==> config.mk <==
export PLATFORM = ihp-sg13g2
export DESIGN_NAME = sync_fifo_param
export DESIGN_NICKNAME = d
export VERILOG_FILES = /design/src/rtl/sync_fifo_param.sv
export SDC_FILE = /design/constraint.sdc
export NUM_CORES = 1
export LEC_CHECK = 0
export BUFFER_PORTS_ARGS = -buffer_cell sg13g2_buf_4
export CORE_MARGIN = 20
export CORE_UTILIZATION = 54
export CTS_CLUSTER_DIAMETER = 120
export CTS_CLUSTER_SIZE = 5
export DETAILED_ROUTE_END_ITERATION = 10
export GPL_ROUTABILITY_DRIVEN = 0
export MAX_ROUTING_LAYER = Metal4
export PLACE_DENSITY = 0.78
export SLEW_MARGIN = 10
export SYNTH_ARGS = -nofsm -noshare
export SYNTH_HDL_FRONTEND = slang
export SYNTH_SLANG_ARGS = --single-unit
==> constraint.sdc <==
create_clock -name CLK -period 1.3 [get_ports CLK]
set_input_delay 0.065 -clock CLK [delete_from_list [all_inputs] [get_ports CLK]]
set_output_delay 0.065 -clock CLK [all_outputs]
set_load 0.02 [all_outputs]
==> src/rtl/sync_fifo_param.sv <==
// sync_fifo_param: single-clock parametrised FIFO with occupancy and almost flags.
// Define SYNC_FIFO_ERR_FLAGS_EN to add sticky OVERFLOW/UNDERFLOW with CLR_ERR.
module sync_fifo_param #(
    parameter int DATA_WIDTH = 8,
    parameter int ADDR_WIDTH = 3,
    parameter int AF_MARGIN  = 1,
    parameter int AE_MARGIN  = 1,
    parameter int SHOW_AHEAD = 1
) (
    input  logic                  CLK,
    input  logic                  RST,
`ifdef SYNC_FIFO_ERR_FLAGS_EN
    input  logic                  CLR_ERR,
    output logic                  OVERFLOW,
    output logic                  UNDERFLOW,
`endif
    input  logic                  W_INC,
    input  logic [DATA_WIDTH-1:0] WR_DATA,
    input  logic                  R_INC,
    output logic [DATA_WIDTH-1:0] RD_DATA,
    output logic                  FULL,
    output logic                  EMPTY,
    output logic                  ALMOST_FULL,
    output logic                  ALMOST_EMPTY,
    output logic [ADDR_WIDTH:0]   COUNT
);

    localparam int DEPTH    = 1 << ADDR_WIDTH;
    localparam int AF_LEVEL = DEPTH - AF_MARGIN;

    logic [DATA_WIDTH-1:0] mem [DEPTH];
    logic [ADDR_WIDTH:0]   wr_ptr;
    logic [ADDR_WIDTH:0]   rd_ptr;
    logic [ADDR_WIDTH:0]   count;
    logic [ADDR_WIDTH-1:0] wr_addr;
    logic [ADDR_WIDTH-1:0] rd_addr;
    logic                  full;
    logic                  empty;
    logic                  wr_acc;
    logic                  rd_acc;
    logic [DATA_WIDTH-1:0] rd_q;

    assign wr_addr = wr_ptr[ADDR_WIDTH-1:0];
    assign rd_addr = rd_ptr[ADDR_WIDTH-1:0];

    // Pointer MSB tells a full lap from an empty one at equal addresses.
    assign empty = (wr_ptr == rd_ptr);
    assign full  = (wr_ptr[ADDR_WIDTH] != rd_ptr[ADDR_WIDTH]) &&
                   (wr_addr == rd_addr);

    assign wr_acc = W_INC & ~full;
    assign rd_acc = R_INC & ~empty;

    always_ff @(posedge CLK) begin
        if (!RST) begin
            wr_ptr <= '0;
            rd_ptr <= '0;
            count  <= '0;
        end else begin
            if (wr_acc) wr_ptr <= wr_ptr + 1'b1;
            if (rd_acc) rd_ptr <= rd_ptr + 1'b1;
            unique case ({wr_acc, rd_acc})
                2'b10:   count <= count + 1'b1;
                2'b01:   count <= count - 1'b1;
                default: count <= count;
            endcase
        end
    end

    always_ff @(posedge CLK) begin
        if (RST && wr_acc) mem[wr_addr] <= WR_DATA;
    end

    generate
        if (SHOW_AHEAD != 0) begin : g_show_ahead
            // Remember the head so the bus holds its value once drained.
            always_ff @(posedge CLK) begin
                if (!RST)       rd_q <= '0;
                else if (!empty) rd_q <= mem[rd_addr];
            end
            assign RD_DATA = empty ? rd_q : mem[rd_addr];
        end else begin : g_registered
            always_ff @(posedge CLK) begin
                if (!RST)        rd_q <= '0;
                else if (rd_acc) rd_q <= mem[rd_addr];
            end
            assign RD_DATA = rd_q;
        end
    endgenerate

    assign FULL         = full;
    assign EMPTY        = empty;
    assign COUNT        = count;
    assign ALMOST_FULL  = (int'(count) >= AF_LEVEL);
    assign ALMOST_EMPTY = (int'(count) <= AE_MARGIN);

`ifdef SYNC_FIFO_ERR_FLAGS_EN
    logic ovf_q;
    logic unf_q;

    always_ff @(posedge CLK) begin
        if (!RST) begin
            ovf_q <= 1'b0;
            unf_q <= 1'b0;
        end else begin
            if (W_INC && full)   ovf_q <= 1'b1;
            else if (CLR_ERR)    ovf_q <= 1'b0;
            if (R_INC && empty)  unf_q <= 1'b1;
            else if (CLR_ERR)    unf_q <= 1'b0;
        end
    end

    assign OVERFLOW  = ovf_q;
    assign UNDERFLOW = unf_q;
`endif

endmodule

==> ihp-sg13g2_excerpts/config.mk <==
# From ihp-sg13g2/config.mk (excerpt)
# A value set with ?= is a default, which the design's own settings replace.
export DONT_USE_CELLS += \
sg13g2_lgcp_1 \
sg13g2_sighold \
sg13g2_slgcp_1 \
sg13g2_dfrbp_2
export CORE_MARGIN ?= 17.5
export PLACE_DENSITY ?= 0.65
export MIN_ROUTING_LAYER    ?= Metal2
export MAX_ROUTING_LAYER    ?= Metal5
==> ihp-sg13g2_excerpts/tech.lef <==
# From ihp-sg13g2/lef/sg13g2_tech.lef (excerpt)
LAYER Metal2
  TYPE ROUTING ;
  DIRECTION VERTICAL ;
  PITCH 0.48 ;
  WIDTH 0.20 ;
END Metal2
LAYER Metal3
  TYPE ROUTING ;
  DIRECTION HORIZONTAL ;
  PITCH 0.42 ;
  WIDTH 0.20 ;
END Metal3
LAYER Metal4
  TYPE ROUTING ;
  DIRECTION VERTICAL ;
  PITCH 0.48 ;
  WIDTH 0.20 ;
END Metal4
LAYER Metal5
  TYPE ROUTING ;
  DIRECTION HORIZONTAL ;
  PITCH 0.42 ;
  WIDTH 0.20 ;
END Metal5
# From ihp-sg13g2/lef/sg13g2_stdcell.lef (excerpt)
SITE CoreSite
  CLASS CORE ;
  SIZE 0.48 BY 3.78 ;
END CoreSite
==> ihp-sg13g2_excerpts/setRC.tcl <==
# From ihp-sg13g2/setRC.tcl (excerpt)
# Resistance in kohm and capacitance in pF, per um of wire. Final timing uses extracted values instead.
set_layer_rc -layer Metal2 -resistance 2.53519E-03 -capacitance 1.69121E-04
set_layer_rc -layer Metal3 -resistance 1.54329E-03 -capacitance 1.82832E-04
set_layer_rc -layer Metal4 -resistance 6.31424E-04 -capacitance 1.66454E-04
set_layer_rc -layer Metal5 -resistance 6.84051E-04 -capacitance 8.57431E-05
set_wire_rc -signal -resistance 2.07259E-03 -capacitance 1.73072E-04
set_wire_rc -clock -resistance 2.48603E-03 -capacitance 1.44812E-04
==> ihp-sg13g2_excerpts/cells.lib <==
/* An excerpt, not the whole library; the values are those that the flow read. It holds, for a
   selection of cell families, the type with the most total area after synthesis (run 1). It also
   covers part of the worst setup path after layout (run 1). Some of that path's arcs have their
   delay table, with only the index points near the path's slews and loads. Of an arc's conditions,
   only those that set its delay on the path are kept. The other tables are samples, cut to their
   first index points. Other cells, attributes and tables are omitted. */
/* ihp-sg13g2/lib/sg13g2_stdcell_typ_1p20V_25C.lib */
library (sg13g2_stdcell_typ_1p20V_25C) {
  delay_model : table_lookup;
  capacitive_load_unit (1,pf);
  leakage_power_unit : "1pW";
  time_unit : "1ns";
  voltage_unit : "1V";
  input_threshold_pct_fall : 50;
  input_threshold_pct_rise : 50;
  nom_temperature : 25;
  nom_voltage : 1.2;
  output_threshold_pct_fall : 50;
  output_threshold_pct_rise : 50;
  slew_lower_threshold_pct_fall : 20;
  slew_lower_threshold_pct_rise : 20;
  slew_upper_threshold_pct_fall : 80;
  slew_upper_threshold_pct_rise : 80;
  operating_conditions (sg13g2_stdcell_typ_1p20V_25C) {
    process : 1;
    temperature : 25;
    voltage : 1.2;
  }
  power_lut_template (POWER_7x7ds1) {
    variable_1 : input_transition_time;
    variable_2 : total_output_net_capacitance;
  }
  lu_table_template (TIMING_DELAY_7x7ds1) {
    variable_1 : input_net_transition;
    variable_2 : total_output_net_capacitance;
  }
  power_lut_template (passive_POWER_7x1ds1) {
    variable_1 : input_transition_time;
  }
  cell (sg13g2_a21oi_1) {
    area : 9.072;
    cell_leakage_power : 114.477;
    pin (Y) {
      direction : "output";
      function : "!((A1*A2)+B1)";
    }
    pin (A1) {
      direction : "input";
      capacitance : 0.00301392;
      rise_capacitance : 0.00298592;
      fall_capacitance : 0.00304192;
    }
    pin (A2) {
      direction : "input";
      capacitance : 0.00304949;
      rise_capacitance : 0.00309582;
      fall_capacitance : 0.00300316;
    }
    pin (B1) {
      direction : "input";
      capacitance : 0.00287829;
      rise_capacitance : 0.0029488;
      fall_capacitance : 0.00280779;
    }
  }
  cell (sg13g2_a21oi_2) {
    area : 14.5152;
    pin (Y) {
      direction : "output";
      function : "!((A1*A2)+B1)";
      timing () {
        related_pin : "A2";
        timing_sense : negative_unate;
        timing_type : combinational;
        cell_rise (TIMING_DELAY_7x7ds1) {
          index_1 ("0.0186, 0.0966, 0.174");
          index_2 ("0.001, 0.0468");
          values ( \
            "0.0509954, 0.185723", \
            "0.0785486, 0.218856", \
            "0.0945351, 0.246691" \
          );
        }
      }
    }
    pin (A1) {
      direction : "input";
      capacitance : 0.00581304;
      rise_capacitance : 0.00575811;
      fall_capacitance : 0.00586796;
    }
    pin (A2) {
      direction : "input";
      capacitance : 0.00608028;
      rise_capacitance : 0.00617136;
      fall_capacitance : 0.0059892;
    }
    pin (B1) {
      direction : "input";
      capacitance : 0.00564011;
      rise_capacitance : 0.00578165;
      fall_capacitance : 0.00549856;
    }
  }
  cell (sg13g2_and2_1) {
    area : 9.072;
    cell_leakage_power : 137.61;
    pin (X) {
      direction : "output";
      function : "(A*B)";
    }
    pin (A) {
      direction : "input";
      capacitance : 0.00254256;
      rise_capacitance : 0.00254437;
      fall_capacitance : 0.00254074;
    }
    pin (B) {
      direction : "input";
      capacitance : 0.00253612;
      rise_capacitance : 0.0025895;
      fall_capacitance : 0.00248274;
    }
  }
  cell (sg13g2_buf_8) {
    area : 23.5872;
    pin (X) {
      direction : "output";
      function : "A";
      timing () {
        related_pin : "A";
        timing_sense : positive_unate;
        timing_type : combinational;
        cell_rise (TIMING_DELAY_7x7ds1) {
          index_1 ("0.0186, 0.0966, 0.174");
          index_2 ("0.001, 0.1872");
          values ( \
            "0.0558704, 0.128711", \
            "0.0936785, 0.167695", \
            "0.118276, 0.194256" \
          );
        }
      }
    }
    pin (A) {
      direction : "input";
      capacitance : 0.00856578;
      rise_capacitance : 0.00870885;
      fall_capacitance : 0.00842272;
    }
  }
  cell (sg13g2_dfrbpq_1) {
    area : 48.9888;
    cell_leakage_power : 510.516;
    pin (Q) {
      direction : "output";
      function : "IQ";
    }
    pin (CLK) {
      direction : "input";
      capacitance : 0.00276968;
      rise_capacitance : 0.00296935;
      fall_capacitance : 0.00253673;
      internal_power () {
        rise_power (passive_POWER_7x1ds1) {
          index_1 ("0.0186, 0.0966");
          values ( \
            "0.0110468, 0.0106605" \
          );
        }
      }
    }
    pin (D) {
      direction : "input";
      capacitance : 0.00141962;
      rise_capacitance : 0.00140953;
      fall_capacitance : 0.00142972;
    }
    pin (RESET_B) {
      direction : "input";
      capacitance : 0.00508666;
      rise_capacitance : 0.00509659;
      fall_capacitance : 0.00507838;
    }
    ff (IQ,IQN) {
      clear : "RESET_B'";
      clocked_on : "CLK";
      next_state : "D";
    }
  }
  cell (sg13g2_dfrbpq_2) {
    area : 50.8032;
    pin (Q) {
      direction : "output";
      function : "IQ";
      timing () {
        related_pin : "CLK";
        timing_sense : non_unate;
        timing_type : rising_edge;
        cell_rise (TIMING_DELAY_7x7ds1) {
          index_1 ("0.0186, 0.0966");
          index_2 ("0.001, 0.0468");
          values ( \
            "0.167479, 0.239245", \
            "0.205028, 0.276785" \
          );
        }
      }
    }
    pin (CLK) {
      direction : "input";
      capacitance : 0.00277906;
      rise_capacitance : 0.00297907;
      fall_capacitance : 0.00254571;
    }
    pin (D) {
      direction : "input";
      capacitance : 0.00142328;
      rise_capacitance : 0.00141333;
      fall_capacitance : 0.00143324;
    }
    pin (RESET_B) {
      direction : "input";
      capacitance : 0.00513072;
      rise_capacitance : 0.00514108;
      fall_capacitance : 0.00512209;
    }
    ff (IQ,IQN) {
      clear : "RESET_B'";
      clocked_on : "CLK";
      next_state : "D";
    }
  }
  cell (sg13g2_mux2_1) {
    area : 18.144;
    cell_leakage_power : 246.339;
    pin (X) {
      direction : "output";
      function : "(!S*A0)+(S*A1)";
      internal_power () {
        related_pin : "S";
        rise_power (POWER_7x7ds1) {
          index_1 ("0.0186, 0.0966, 0.174");
          index_2 ("0.001, 0.0234");
          values ( \
            "0.00907677, 0.00945737", \
            "0.00898543, 0.00934673", \
            "0.00895423, 0.00924473" \
          );
        }
      }
    }
    pin (A0) {
      direction : "input";
      capacitance : 0.00278055;
      rise_capacitance : 0.00282301;
      fall_capacitance : 0.00273808;
    }
    pin (A1) {
      direction : "input";
      capacitance : 0.00288461;
      rise_capacitance : 0.0029269;
      fall_capacitance : 0.00284232;
    }
    pin (S) {
      direction : "input";
      capacitance : 0.00505031;
      rise_capacitance : 0.00509659;
      fall_capacitance : 0.00500403;
    }
  }
  cell (sg13g2_mux4_1) {
    area : 38.1024;
    pin (X) {
      direction : "output";
      function : "(A0*(!S0*!S1))+(A1*(S0*!S1))+(A2*(!S0*S1))+(A3*(S0*S1))";
      timing () {
        related_pin : "S0";
        timing_sense : negative_unate;
        timing_type : combinational;
        when : "(A2 * !A3 * S1)";
        cell_fall (TIMING_DELAY_7x7ds1) {
          index_1 ("0.0186, 0.0966");
          index_2 ("0.001, 0.0234, 0.039");
          values ( \
            "0.194835, 0.275779, 0.316005", \
            "0.234428, 0.315231, 0.355565" \
          );
        }
      }
    }
    pin (A0) {
      direction : "input";
      capacitance : 0.0027824;
      rise_capacitance : 0.00282588;
      fall_capacitance : 0.00273892;
    }
    pin (A1) {
      direction : "input";
      capacitance : 0.00275974;
      rise_capacitance : 0.00280055;
      fall_capacitance : 0.00271894;
    }
    pin (A2) {
      direction : "input";
      capacitance : 0.00278105;
      rise_capacitance : 0.0028228;
      fall_capacitance : 0.0027393;
    }
    pin (A3) {
      direction : "input";
      capacitance : 0.00284281;
      rise_capacitance : 0.00288339;
      fall_capacitance : 0.00280222;
    }
    pin (S0) {
      direction : "input";
      capacitance : 0.00824878;
      rise_capacitance : 0.00983066;
      fall_capacitance : 0.0066669;
    }
    pin (S1) {
      direction : "input";
      capacitance : 0.00501805;
      rise_capacitance : 0.0050733;
      fall_capacitance : 0.0049628;
    }
  }
  cell (sg13g2_xnor2_1) {
    area : 14.5152;
    cell_leakage_power : 194.767;
    pin (Y) {
      direction : "output";
      function : "!(A^B)";
    }
    pin (A) {
      direction : "input";
      capacitance : 0.00562179;
      rise_capacitance : 0.00565498;
      fall_capacitance : 0.0055886;
    }
    pin (B) {
      direction : "input";
      capacitance : 0.00508831;
      rise_capacitance : 0.00510961;
      fall_capacitance : 0.00506701;
    }
  }
}
Yosys cells after proc, flatten, opt, wreduce, memory -nomap -nowiden --
Memories as Yosys holds them, arrays and structs flattened. A register that Yosys moved wholly into a read port is not among the register bits. Cells that the tools add are included.
Word-level totals: RAM bits 64, bits in registers 20, memories kept 1
Memories:
- mem | words 8, bits a word 8, read ports 1, clocked after Yosys merged registers in 1, write ports 1, line 31 | logic [DATA_WIDTH-1:0] mem [DEPTH];
Cells by class: add/sub/neg operators 4, magnitude comparators 2, reduce and logical (&&, ||, !) cells 3, muxes and demuxes 6, bitwise logic cells 4, equal/unequal tests 5
Operators by type and width (count):
- adder 4 x 1 -> 4 bit (second input constant) | 3
- two-way mux 8 bit | 1
- case mux 4 bit (2 select lines) | 1
- two-way mux 3 bit | 2
- equality test 4 bit | 1
- >= comparator 4 x 3 -> 1 bit (second input constant) | 1
- less-or-equal comparator 4 x 1 -> 1 bit (second input constant) | 1
- subtractor 4 x 1 -> 4 bit (second input constant) | 1
- equality test 3 bit | 1
- AND 1 bit | 2
- equality test 2 x 1 -> 1 bit (second input constant) | 1
- equality test 2 bit (second input constant) | 1
- logical AND 1 bit | 2
- two-way mux 1 bit | 2
- NOT 1 bit | 2
- nonzero test 2 bit | 1
- != test 1 bit | 1

Longest topological paths before layout --
Gate-level depths: netlist (run 1).
depth in word-level cells 7, depth in mapped cells 8, gate-level depth less buffers 5

Worst setup path after synthesis (run 1) --
No wires, ideal clock.
kind register to register, from register wr_ptr[1], to memory mem[5][0], data arrival time 1.159 ns, stages on the path, launching flop included 8, required time 1.176 ns, path buffers 2, setup slack 0.017 ns, cells stage by stage dfrbpq_1 -> buf_8 -> xnor2_1 -> nand4_1 -> buf_8 -> inv_8 -> nor4_2 -> mux2_2
Between the ends: cells in the longest elaborated chain, start to end 7
RTL lines:
- start, declared | line 32 | logic [ADDR_WIDTH:0] wr_ptr;
- start signal, assigned | line 60 | if (wr_acc) wr_ptr <= wr_ptr + 1'b1;
- equality test 3 bit | line 49 | (wr_addr == rd_addr);
- logical AND 1 bit | line 48 | assign full = (wr_ptr[ADDR_WIDTH] != rd_ptr[ADDR_WIDTH]) &&
- net FULL | line 21 | output logic FULL,
- NOT 1 bit | line 51 | assign wr_acc = W_INC & ~full;
- AND 1 bit | line 51
- logical AND 1 bit | line 71 | if (RST && wr_acc) mem[wr_addr] <= WR_DATA;
- two-way mux 1 bit | line 71
- two-way mux 1 bit (not written as such) | line 71
- end, declared | line 31
The timed path passes the listed nets, and every way through them passes these cells.

Cells and area after synthesis (run 1), for the excerpt's cell types --
Instances and area:
- dfrbpq_1 | count 87, area 4262.0 um^2
- mux2_1 | count 42, area 762.0 um^2
- mux4_1 | count 16, area 609.6 um^2
- and2_1 | count 24, area 217.7 um^2
- xnor2_1 | count 12, area 174.2 um^2
- a21oi_1 | count 18, area 163.3 um^2
- buf_8 | count 3, area 70.8 um^2
- other types (24) | count 106, area 1311.7 um^2
- all cells | count 308, area 7571.4 um^2

Worst setup path after layout (run 1), arc by arc --
With extracted wires. A load is pins plus wire; the timer also models wire resistance, so a delay can differ from the table's value at that load.
Launch: kind register to output, launch clock arrival 0.3369 ns
Arcs:
- dfrbpq_2 | arc CLK->Q, edge in and out rise->rise, wire delay to the input 0.0000 ns, input transition 0.0344 ns, fanout 3, output load 0.0372 pF, arc delay 0.2314 ns, output arrival 0.5683 ns
- buf_8 | arc A->X, edge in and out rise->rise, wire delay to the input 0.0006 ns, input transition 0.0858 ns, fanout 5, output load 0.0528 pF, arc delay 0.1086 ns, output arrival 0.6776 ns
- buf_1 | arc A->X, edge in and out rise->rise, wire delay to the input 0.0007 ns, input transition 0.0405 ns, fanout 1, output load 0.0116 pF, arc delay 0.0902 ns, output arrival 0.7685 ns
- mux4_1 | arc S0->X, edge in and out rise->fall, wire delay to the input 0.0001 ns, input transition 0.0559 ns, fanout 1, output load 0.0141 pF, arc delay 0.2609 ns, output arrival 1.0295 ns
- a21oi_2 | arc A2->Y, edge in and out fall->rise, wire delay to the input 0.0003 ns, input transition 0.0724 ns, fanout 1, output load 0.0160 pF, arc delay 0.1152 ns, output arrival 1.1450 ns
- a21oi_2 | arc A2->Y, edge in and out rise->fall, wire delay to the input 0.0004 ns, input transition 0.0936 ns, fanout 2, output load 0.0078 pF, arc delay 0.0834 ns, output arrival 1.2288 ns
- buf_4 | arc A->X, edge in and out fall->fall, wire delay to the input 0.0001 ns, input transition 0.0486 ns, fanout 1, output load 0.0222 pF, arc delay 0.0915 ns, output arrival 1.3204 ns
At the end point: data arrival time 1.3206 ns, required time 1.2350 ns, setup slack -0.0856 ns

==> metrics.csv, run 1 <==
metric,value,unit
ys_types,31,
vias,2802,
cp.arrival,1.32,ns
hp-start,R_INC,
synth_warnings,1,
relSlewSlack,0.921,
dpl.hpwl,8.97,mm
worst_slack,-0.0856,ns
p_per_area,793,nW/µm²
clkTransAtPathRegs,0.04,ns
fill_cells,526,
numCtsBuffers,17,
core,13400,µm²
syn_area,7570,µm²
worstSetupPathType,flip-flop to output port,
wl_metal2,7.70,mm
period_share,1.07,
grt.total_usage,0.101,
regArea,4280,µm²
wl_per_cell,26.7,µm
setup_viol_count_final,16,
drt_iter0_drc,117,
whs,0.0495,ns
grt_max_degree,17,
dr.pass1.iters,4,
die_width,158,µm
synthFlopType,dfrbpq_1,
drc_errors,0,
grt_pass1_vias,3088,
p_leak,296,nW
synth_commonest_cells,"dfrbpq_1 (87), mux2_1 (42), mux2_2 (27)",
crit_top_cell,a21oi_2,
max_stage_delay,0.26,ns
dieArea,25100,µm²
startpoint_type,flip-flop,
cp_cell_sequence,buf_8 -> buf_1 -> mux4_1 -> a21oi_2 -> a21oi_2 -> buf_4,
yosysMostFrequentCell,dfrbpq_1,
antenna_cells,0,
antenna_found_initial,0,
postRouteWirelength,13.4,mm
ir_drop,14300,µV
grt_pass1_wl,20.6,mm
cts_tree,built,
fmax,722,MHz
synth_area_leader_cell,dfrbpq_1,
rows,30,
synth.avg_cell_area,24.6,µm²
timing.rr.start,wr_ptr[1]$_SDFFE_PN0P_,
crit_path_top_delay_cell,mux4_1,
h-tree-depth,4,
slew_violations,0,
clkLatencyLatePin,0.34,ns
period_needed,1.39,ns
synth_top_area_share,0.563,
critPathCaptureType,output port,
synthTopCellsByArea,"dfrbpq_1 (56%), mux2_1 (10%), mux4_1 (8.1%)",
cp_max_fo,5,
violations,"max-fanout violations, negative setup slack",
ios,28,
drive_above_1_share,0.297,
place_ws,-0.00799,ns
portBuffers,27,
tap_cells,0,
required,1.24,ns
cp_top_family,buffers and inverters,
route.metal4.wl,239,µm
synth-seq-cells,87,
rsz0062_at_grt,yes,
wl_metal3,5.45,mm
netlist_instances,308,
path_buf_inv,3,
hold_viol_final,0,
routed_via_density,5.59,
antenna_left,0,
multiInputGateArea,3220,µm²
start_util,0.565,
finClkSkew,0.00384,ns
clk_path_buf_depth,2,
cap_violations,0,
root_buffer,buf_4,
fin_nets,506,
layout-area-overhead-vs-synth,32.5,%
yosysSeqAreaShare,0.563,
drv_fanout,1,
hold_path_class,input port to flip-flop,
overflow,0,
worst_pin_slew,0.197,ns
cts.sinks,87,
die_h,158,µm
status,"finished, violations left",
## sequential cells by signal, summed over array words and instances (netlist names), named ones only
name    cells
COUNT       4
mem        64
rd_ptr      4
rd_q        8
wr_ptr      4
## cells in the final DEF (no fill, tap or decap), types with 8 or more instances in the layout
cell type,instances
a21oi_2,16
and2_1,24
buf_1,29
buf_2,9
buf_4,24
buf_8,41
dfrbpq_1,79
dfrbpq_2,8
dlygate4sd3_1,10
inv_1,13
mux2_1,42
mux2_2,27
mux4_1,16
nor2_2,11
nor2b_1,8
tiehi,87
xnor2_1,12
## layer usage
metal,global-route usage,share of wire
Metal2,0.194,0.58
Metal3,0.108,0.41
Metal5,-,0
Metal4,0,0.018
## metrics by stage
stage	setup TNS [ns]	power, W	utilization	cell area [µm²]	cells
2_1_floorplan	0	0.00537	-	8200	394
3_3_place_gp	0	0.00590	0.655	8780	441
3_5_place_dp	-0.0218	0.00593	0.655	8780	441
4_1_cts	-0.354	0.00791	0.735	9840	494
5_1_grt	-2.53	0.00826	0.749	10000	501
6_report	-0.441	0.00796	0.749	10000	501
## power breakdown
group | internal (W) | total, W | switching [W]
logic | 0.00106 | 0.00188 | 0.000822
clock network | 0.000950 | 0.00165 | 0.000699
registers | 0.00425 | 0.00443 | 0.000181
## layout make-up
cell class,count,share of cell area
flip-flops and latches,87,0.426
multi-input cells,199,0.321
repair buffers,97,0.142
tie cells,87,0.0629
clock buffers,17,0.0391
clock inverters,9,0.00488
inverters,5,0.00398
## timing repair
action | in CTS | in global routing
setup buffers | 17 | 7
endpoints found under the hold margin | 66 | 0
pin swaps | 13 | 19
gates resized for setup | 55 | 23
hold buffers | 10 | 0
endpoints found under the setup margin | 23 | 70
cloned | 0 | 0
## worst paths after layout
path	slack [ns]	end	cells after the start
worst min-delay path	0.05	flip-flop	4
worst max register to register	-0.01	mem[6][6]$_DFFE_PP_	8
worst max-delay path	-0.09	RD_DATA[1]	6
worst min register to register	0.32	mem[6][4]$_DFFE_PP_	1
## worst min-delay path, delay by kind of cell
kind                   cells  cell delay [ns]
AND/OR/NAND/NOR            2             0.13
buffers and inverters      1             0.08
XOR/XNOR                   1             0.07
## cells by family (layout without fill, tap and decap cells)
logic type,after synthesis,count (layout),share of synthesized area
compound gates,24,24,0.0299
flops,87,87,0.563
simple gates,77,77,0.100
buf+inv,21,128,0.0285
xor+xnor,13,13,0.0249
mux,85,85,0.252
other cells,1,87,0.000959
Power figures use the tool's default switching activity.
==> run 2, diff against run 1 <==
Settings changed: CORE_UTILIZATION 54 to 59, PLACE_DENSITY 0.78 to 0.81.
Clock period 1.3 ns to 1.6 ns, I/O delays scaled along.
==> metrics.csv, run 2 (synthesized netlist as in run 1, its figures left out) <==
metric,value,unit,change
status,"finished, violations left",,
violations,max-fanout violations,,
worst_slack,0.0958,ns,+0.181 ns
portBuffers,27,,unchanged
antenna_cells,0,,unchanged
p_sw_frac,0.202,,-0.0114
p_clk_frac,0.214,,+0.007
timing.rr.start,wr_ptr[2]$_SDFFE_PN0P_,,
mostFrequentLayoutCells,"tiehi (87), dfrbpq_1 (86), mux2_1 (42)",,
ios,28,,unchanged
core,12400,µm²,-7.7%
cp_max_fo,7,,+2
worst_pin_slew,0.316,ns,+0.118 ns
switchingPower,0.00124,W,-27%
cp_cell_sequence,buf_4 -> mux4_1 -> nor2b_1 -> a21oi_1 -> a21oi_1 -> buf_4,,
clkTransAtPathRegs,0.03,ns,about the same
startpoint_type,flip-flop,,
fin_nets,485,,-4.2%
wl_metal3,5.15,mm,-5.6%
cp.arrival,1.42,ns,+0.10 ns
rrSetupSlack,0.11,ns,+0.12 ns
antenna_left,0,,unchanged
combPwrFrac,0.197,,-0.039
largest-register,mem,,
grt_pass1_vias,2928,,-5.2%
max_stage_delay,0.26,ns,about the same
r2r_end,mem[3][4]$_DFFE_PP_,,
ir_drop,9400,µV,-34%
cts.sinks,87,,unchanged
cap_violations,0,,unchanged
period_share,0.940,,
whs,0.0475,ns,-0.00196 ns
grt_max_degree,17,,unchanged
worstSetupPathType,flip-flop to output port,,
largest_reg_flops,64,,unchanged
tap_cells,0,,unchanged
hold_path_class,input port to flip-flop,,
drc_errors,0,,unchanged
grt_pass1_wl,19.1,mm,-7.6%
slew_violations,0,,unchanged
wl_metal2,6.74,mm,-12%
clk_path_buf_depth,2,,unchanged
numCtsBuffers,17,,unchanged
postRouteWirelength,12.1,mm,-9.3%
cts_tree,built,,
setup_viol_count_final,0,,-16
fmax,665,MHz,
finClkSkew,0.00332,ns,-0.000516 ns
die_width,153,µm,-3.2%
overflow,0,,unchanged
antenna_found_initial,0,,unchanged
hold_viol_final,0,,unchanged
final_common_cell,tiehi,,
period_needed,1.50,ns,
clkLatencyLatePin,0.33,ns,about the same
vias,2680,,-4.4%
ff2ff_path_depth,8,,unchanged
drive_above_1_share,0.200,,-0.0974
p_leak,256,nW,-13%
grt.total_usage,0.100,,-0.00135
root_buffer,buf_4,,
tns,0,ns,+0.441 ns
critPathCaptureType,output port,,
p_total,0.00613,W,-23%
route.metal4.wl,250,µm,+4.6%
drv_fanout,1,,unchanged
required,1.52,ns,+0.28 ns
place_ws,0.192,ns,+0.200 ns
start_util,0.612,,+0.0469
routed_via_density,5.58,,-0.17%
p_per_area,654,nW/µm²,-18%
fin_cells,480,,-4.2%
crit_path_top_delay_cell,mux4_1,,
dr.pass1.iters,4,,unchanged
dp.cells,434,,-1.6%
rows,29,,-3.3%
h-tree-depth,4,,unchanged
crit_end,RD_DATA[0],,
seq_power_share,0.589,,+0.032
die_h,153,µm,-3.2%
p_int,0.00489,W,-22%
wl_per_cell,25.3,µm,-5.4%
drt_iter0_drc,146,,+25%
layout-area-overhead-vs-synth,23.8,%,
reg_top3,"mem x64, rd_q x8",,
dieArea,23500,µm²,-6.4%
dpl.hpwl,9.20,mm,+2.6%
relSlewSlack,0.874,,-0.0472
-- run 2: final cells by class --
| cell class | instances | area (µm²) |
|---|---|---|
| flip-flops and latches | 87 | 4260 |
| multi-input cells | 199 | 3100 |
| fillers | 485 | 2990 |
| repair buffers | 76 | 902 |
| tie cells | 87 | 631 |
| clock buffers | 17 | 392 |
| clock inverters | 9 | 49.0 |
| inverters | 5 | 39.9 |
-- run 2: critical path: cells and delay by family (launching register included) --
family	cells	cell delay [ns]
AO/OA/AOI/OAI	2	0.29
buffers and inverters	2	0.28
flip-flops	1	0.20
multiplexers	1	0.26
AND/OR/NAND/NOR	1	0.08
-- run 2: worst min-delay path by stage --
| stage | startpoint | end | cells past startpoint | slack (ns) |
|---|---|---|---|---|
| after floorplan | WR_DATA[6] | mem[0][6]$_DFFE_PP_ | 1 | 0.21 |
| after global placement | RST | rd_ptr[0]$_SDFFE_PN0P_ | 2 | 0.27 |
| after detailed placement | RST | flip-flop | 2 | 0.27 |
| after CTS | W_INC | wr_ptr[2]$_SDFFE_PN0P_ | 4 | 0.03 |
| after global routing | W_INC | wr_ptr[2]$_SDFFE_PN0P_ | 4 | 0.04 |
| final | W_INC | wr_ptr[1]$_SDFFE_PN0P_ | 4 | 0.05 |
-- run 2: power by group through the flow --
stage               registers, W  logic (W)  clock network [W]
global route             0.00364    0.00132            0.00141
CTS                      0.00361    0.00120            0.00134
detailed placement       0.00364    0.00117                  0
floorplan                0.00358   0.000783                  0
global placement         0.00363    0.00113                  0
finish                   0.00361    0.00121            0.00131
-- run 2: stage by stage --
stage / utilization / cell area (µm²)
after global placement: 0.701 / 8670
after detailed placement: 0.701 / 8670
after floorplan: - / 8200
final: 0.758 / 9380
after global routing: 0.758 / 9380
after CTS: 0.750 / 9270
-- run 2: layer usage --
layer | part of all wire | GRT usage | up-vias
Metal1 | - | - | 1443
Metal2 | 0.56 | 0.183 | 1193
Metal3 | 0.42 | 0.112 | 44
Metal4 | 0.021 | 0.00194 | 0
Metal5 | 0 | - | -
-- run 2: repair_timing --
item                                    in CTS  in global routing
hold buffers                                 9                  0
endpoints found under the hold margin       70                  0
gates resized for setup                      0                  9
cloned                                       0                  0
setup buffers                                1                 10
pin swaps                                    1                  4
endpoints found under the setup margin       5                  8
==> run 3, diff against run 2 <==
Settings changed: SETUP_SLACK_MARGIN set to 0.4, SLEW_MARGIN 10 to 30.
==> metrics.csv, run 3 (synthesized netlist as in run 1, its figures left out) <==
metric,value,unit,change
ios,28,,unchanged
start_util,0.612,,unchanged
wl_per_cell,28.5,µm,+13%
dpl.hpwl,8.87,mm,-3.6%
grt.total_usage,0.116,,+0.0156
critPathCaptureType,output port,,
fill_cells,386,,-20%
required,1.52,ns,about the same
drc_errors,0,,unchanged
rsz0062_at_grt,yes,,
worst_pin_slew,0.217,ns,-0.0990 ns
grt_pass1_wl,21.8,mm,+14%
cts.sinks,87,,unchanged
antenna_cells,0,,unchanged
cp_max_fo,8,,+1
grt_max_degree,17,,unchanged
wl_metal2,8.11,mm,+20%
h-tree-depth,4,,unchanged
startpoint_type,flip-flop,,
relSlewSlack,0.914,,+0.0395
fmax,731,MHz,+9.9%
grt_pass1_vias,3139,,+7.2%
dieArea,23500,µm²,unchanged
layout-area-overhead-vs-synth,33.0,%,
rows,29,,unchanged
clkTransAtPathRegs,0.04,ns,about the same
drv_fanout,1,,unchanged
route.metal4.wl,437,µm,+75%
largest_reg_flops,64,,unchanged
wl_metal3,5.82,mm,+13%
die_width,153,µm,unchanged
p_per_area,651,nW/µm²,-0.42%
portBuffers,27,,unchanged
drive_above_1_share,0.302,,+0.102
largest-register,mem,,
p_leak,243,nW,-5.3%
cap_violations,0,,unchanged
routed_via_density,5.93,,+6.2%
tns,0,ns,unchanged
mostFrequentLayoutCells,"tiehi (87), dfrbpq_1 (77), mux2_1 (42), buf_8 (42), buf_1 (31)",,
finClkSkew,0.00884,ns,+0.00551 ns
clk_path_buf_depth,2,,unchanged
antenna_left,0,,unchanged
cp.arrival,1.29,ns,-0.13 ns
period_needed,1.37,ns,-0.136 ns
overflow,0,,unchanged
slew_violations,0,,unchanged
dr.max_layer_used,Metal4,,
final_util,0.815,,+0.0563
setup_viol_count_final,0,,unchanged
drt_iter0_drc,203,,+39%
root_buffer,buf_4,,
vias,2989,,+12%
final_common_cell,tiehi,,
postRouteWirelength,14.4,mm,+18%
period_share,0.855,,-0.0847
tap_cells,0,,unchanged
worstSetupPathType,flip-flop to output port,,
dr.pass1.iters,4,,unchanged
ir_drop,8560,µV,-9.0%
core,12400,µm²,unchanged
hold_path_class,input port to flip-flop,,
cts_tree,built,,
violations,max-fanout violations,,
antenna_found_initial,0,,unchanged
numCtsBuffers,17,,unchanged
reg_top3,"mem x64, rd_q x8",,
clkLatencyLatePin,0.34,ns,about the same
fin_nets,509,,+4.9%
hold_viol_final,0,,unchanged
status,"finished, violations left",,
die_h,153,µm,unchanged
==> run 3: cell count changes in the layout (fill, tap and decap cells not counted), sizes merged <==
cell | previous run | this run
buf | 84 | 109
dlygate4sd3 | 9 | 8
==> run 3: report_power, final <==
group	total, W	internal (W)	switching, W
clock	0.00135	0.000771	0.000577
sequential	0.00361	0.00346	0.000157
combinational	0.00159	0.000902	0.000692
==> run 3: layer usage <==
layer | GRT usage | up-vias
Metal3 | 0.121 | 70
Metal4 | 0 | 0
Metal2 | 0.224 | 1422
Metal1 | - | 1497
Metal5 | - | -
==> run 3: final timing paths <==
path	startpoint	endpoint	slack (ns)	depth (start not counted)
setup / recovery	flip-flop	RD_DATA[4]	0.23	6
hold / removal	RST	COUNT[3]$_SDFFE_PN0P_	0.05	3
setup reg to reg	rd_ptr[2]$_SDFFE_PN0P_	mem[1][7]$_DFFE_PP_	0.26	10
hold reg to reg	mem[3][2]$_DFFE_PP_	mem[3][2]$_DFFE_PP_	0.32	1
==> run 3: worst max-delay path, stage by stage, from the launching register on <==
cell and delay, ns:
dfrbpq_2 0.23, buf_16 0.11, mux4_1 0.23, nor2b_1 0.09
a21oi_2 0.11, a21oi_2 0.09, buf_4 0.10
==> run 3: final cells by class <==
type	count	area [µm²]	share of cell area
Clock buffer	17	392	0.0389
Clock inverter	9	49.0	0.00486
Inverter	5	52.6	0.00522
Multi-Input combinational cell	199	3200	0.318
Sequential cell	87	4280	0.425
Tie cell	87	631	0.0627
Timing Repair Buffer	100	1460	0.145
==> run 3: timing repair <==
action                                  4_1_cts  5_1_grt
hold buffers                                  8        0
setup buffers                                31        4
endpoints found under the setup margin       85       92
gates resized for setup                      75       22
endpoints found under the hold margin        64        0
pin swaps                                    21       12
==> run 3: per-stage QoR <==
stage                     instances  setup slack (ns)  power [W]  hold WS (ns)  instance area, µm²
after floorplan                 394             0.317    0.00437         0.209                8220
after global placement          435             0.223    0.00478         0.304                8670
after detailed placement        435             0.185    0.00482         0.305                8670
after CTS                       500             0.236    0.00645        0.0255                9910
after global routing            504             0.132    0.00680        0.0250               10100
final                           504             0.231    0.00655        0.0458               10100
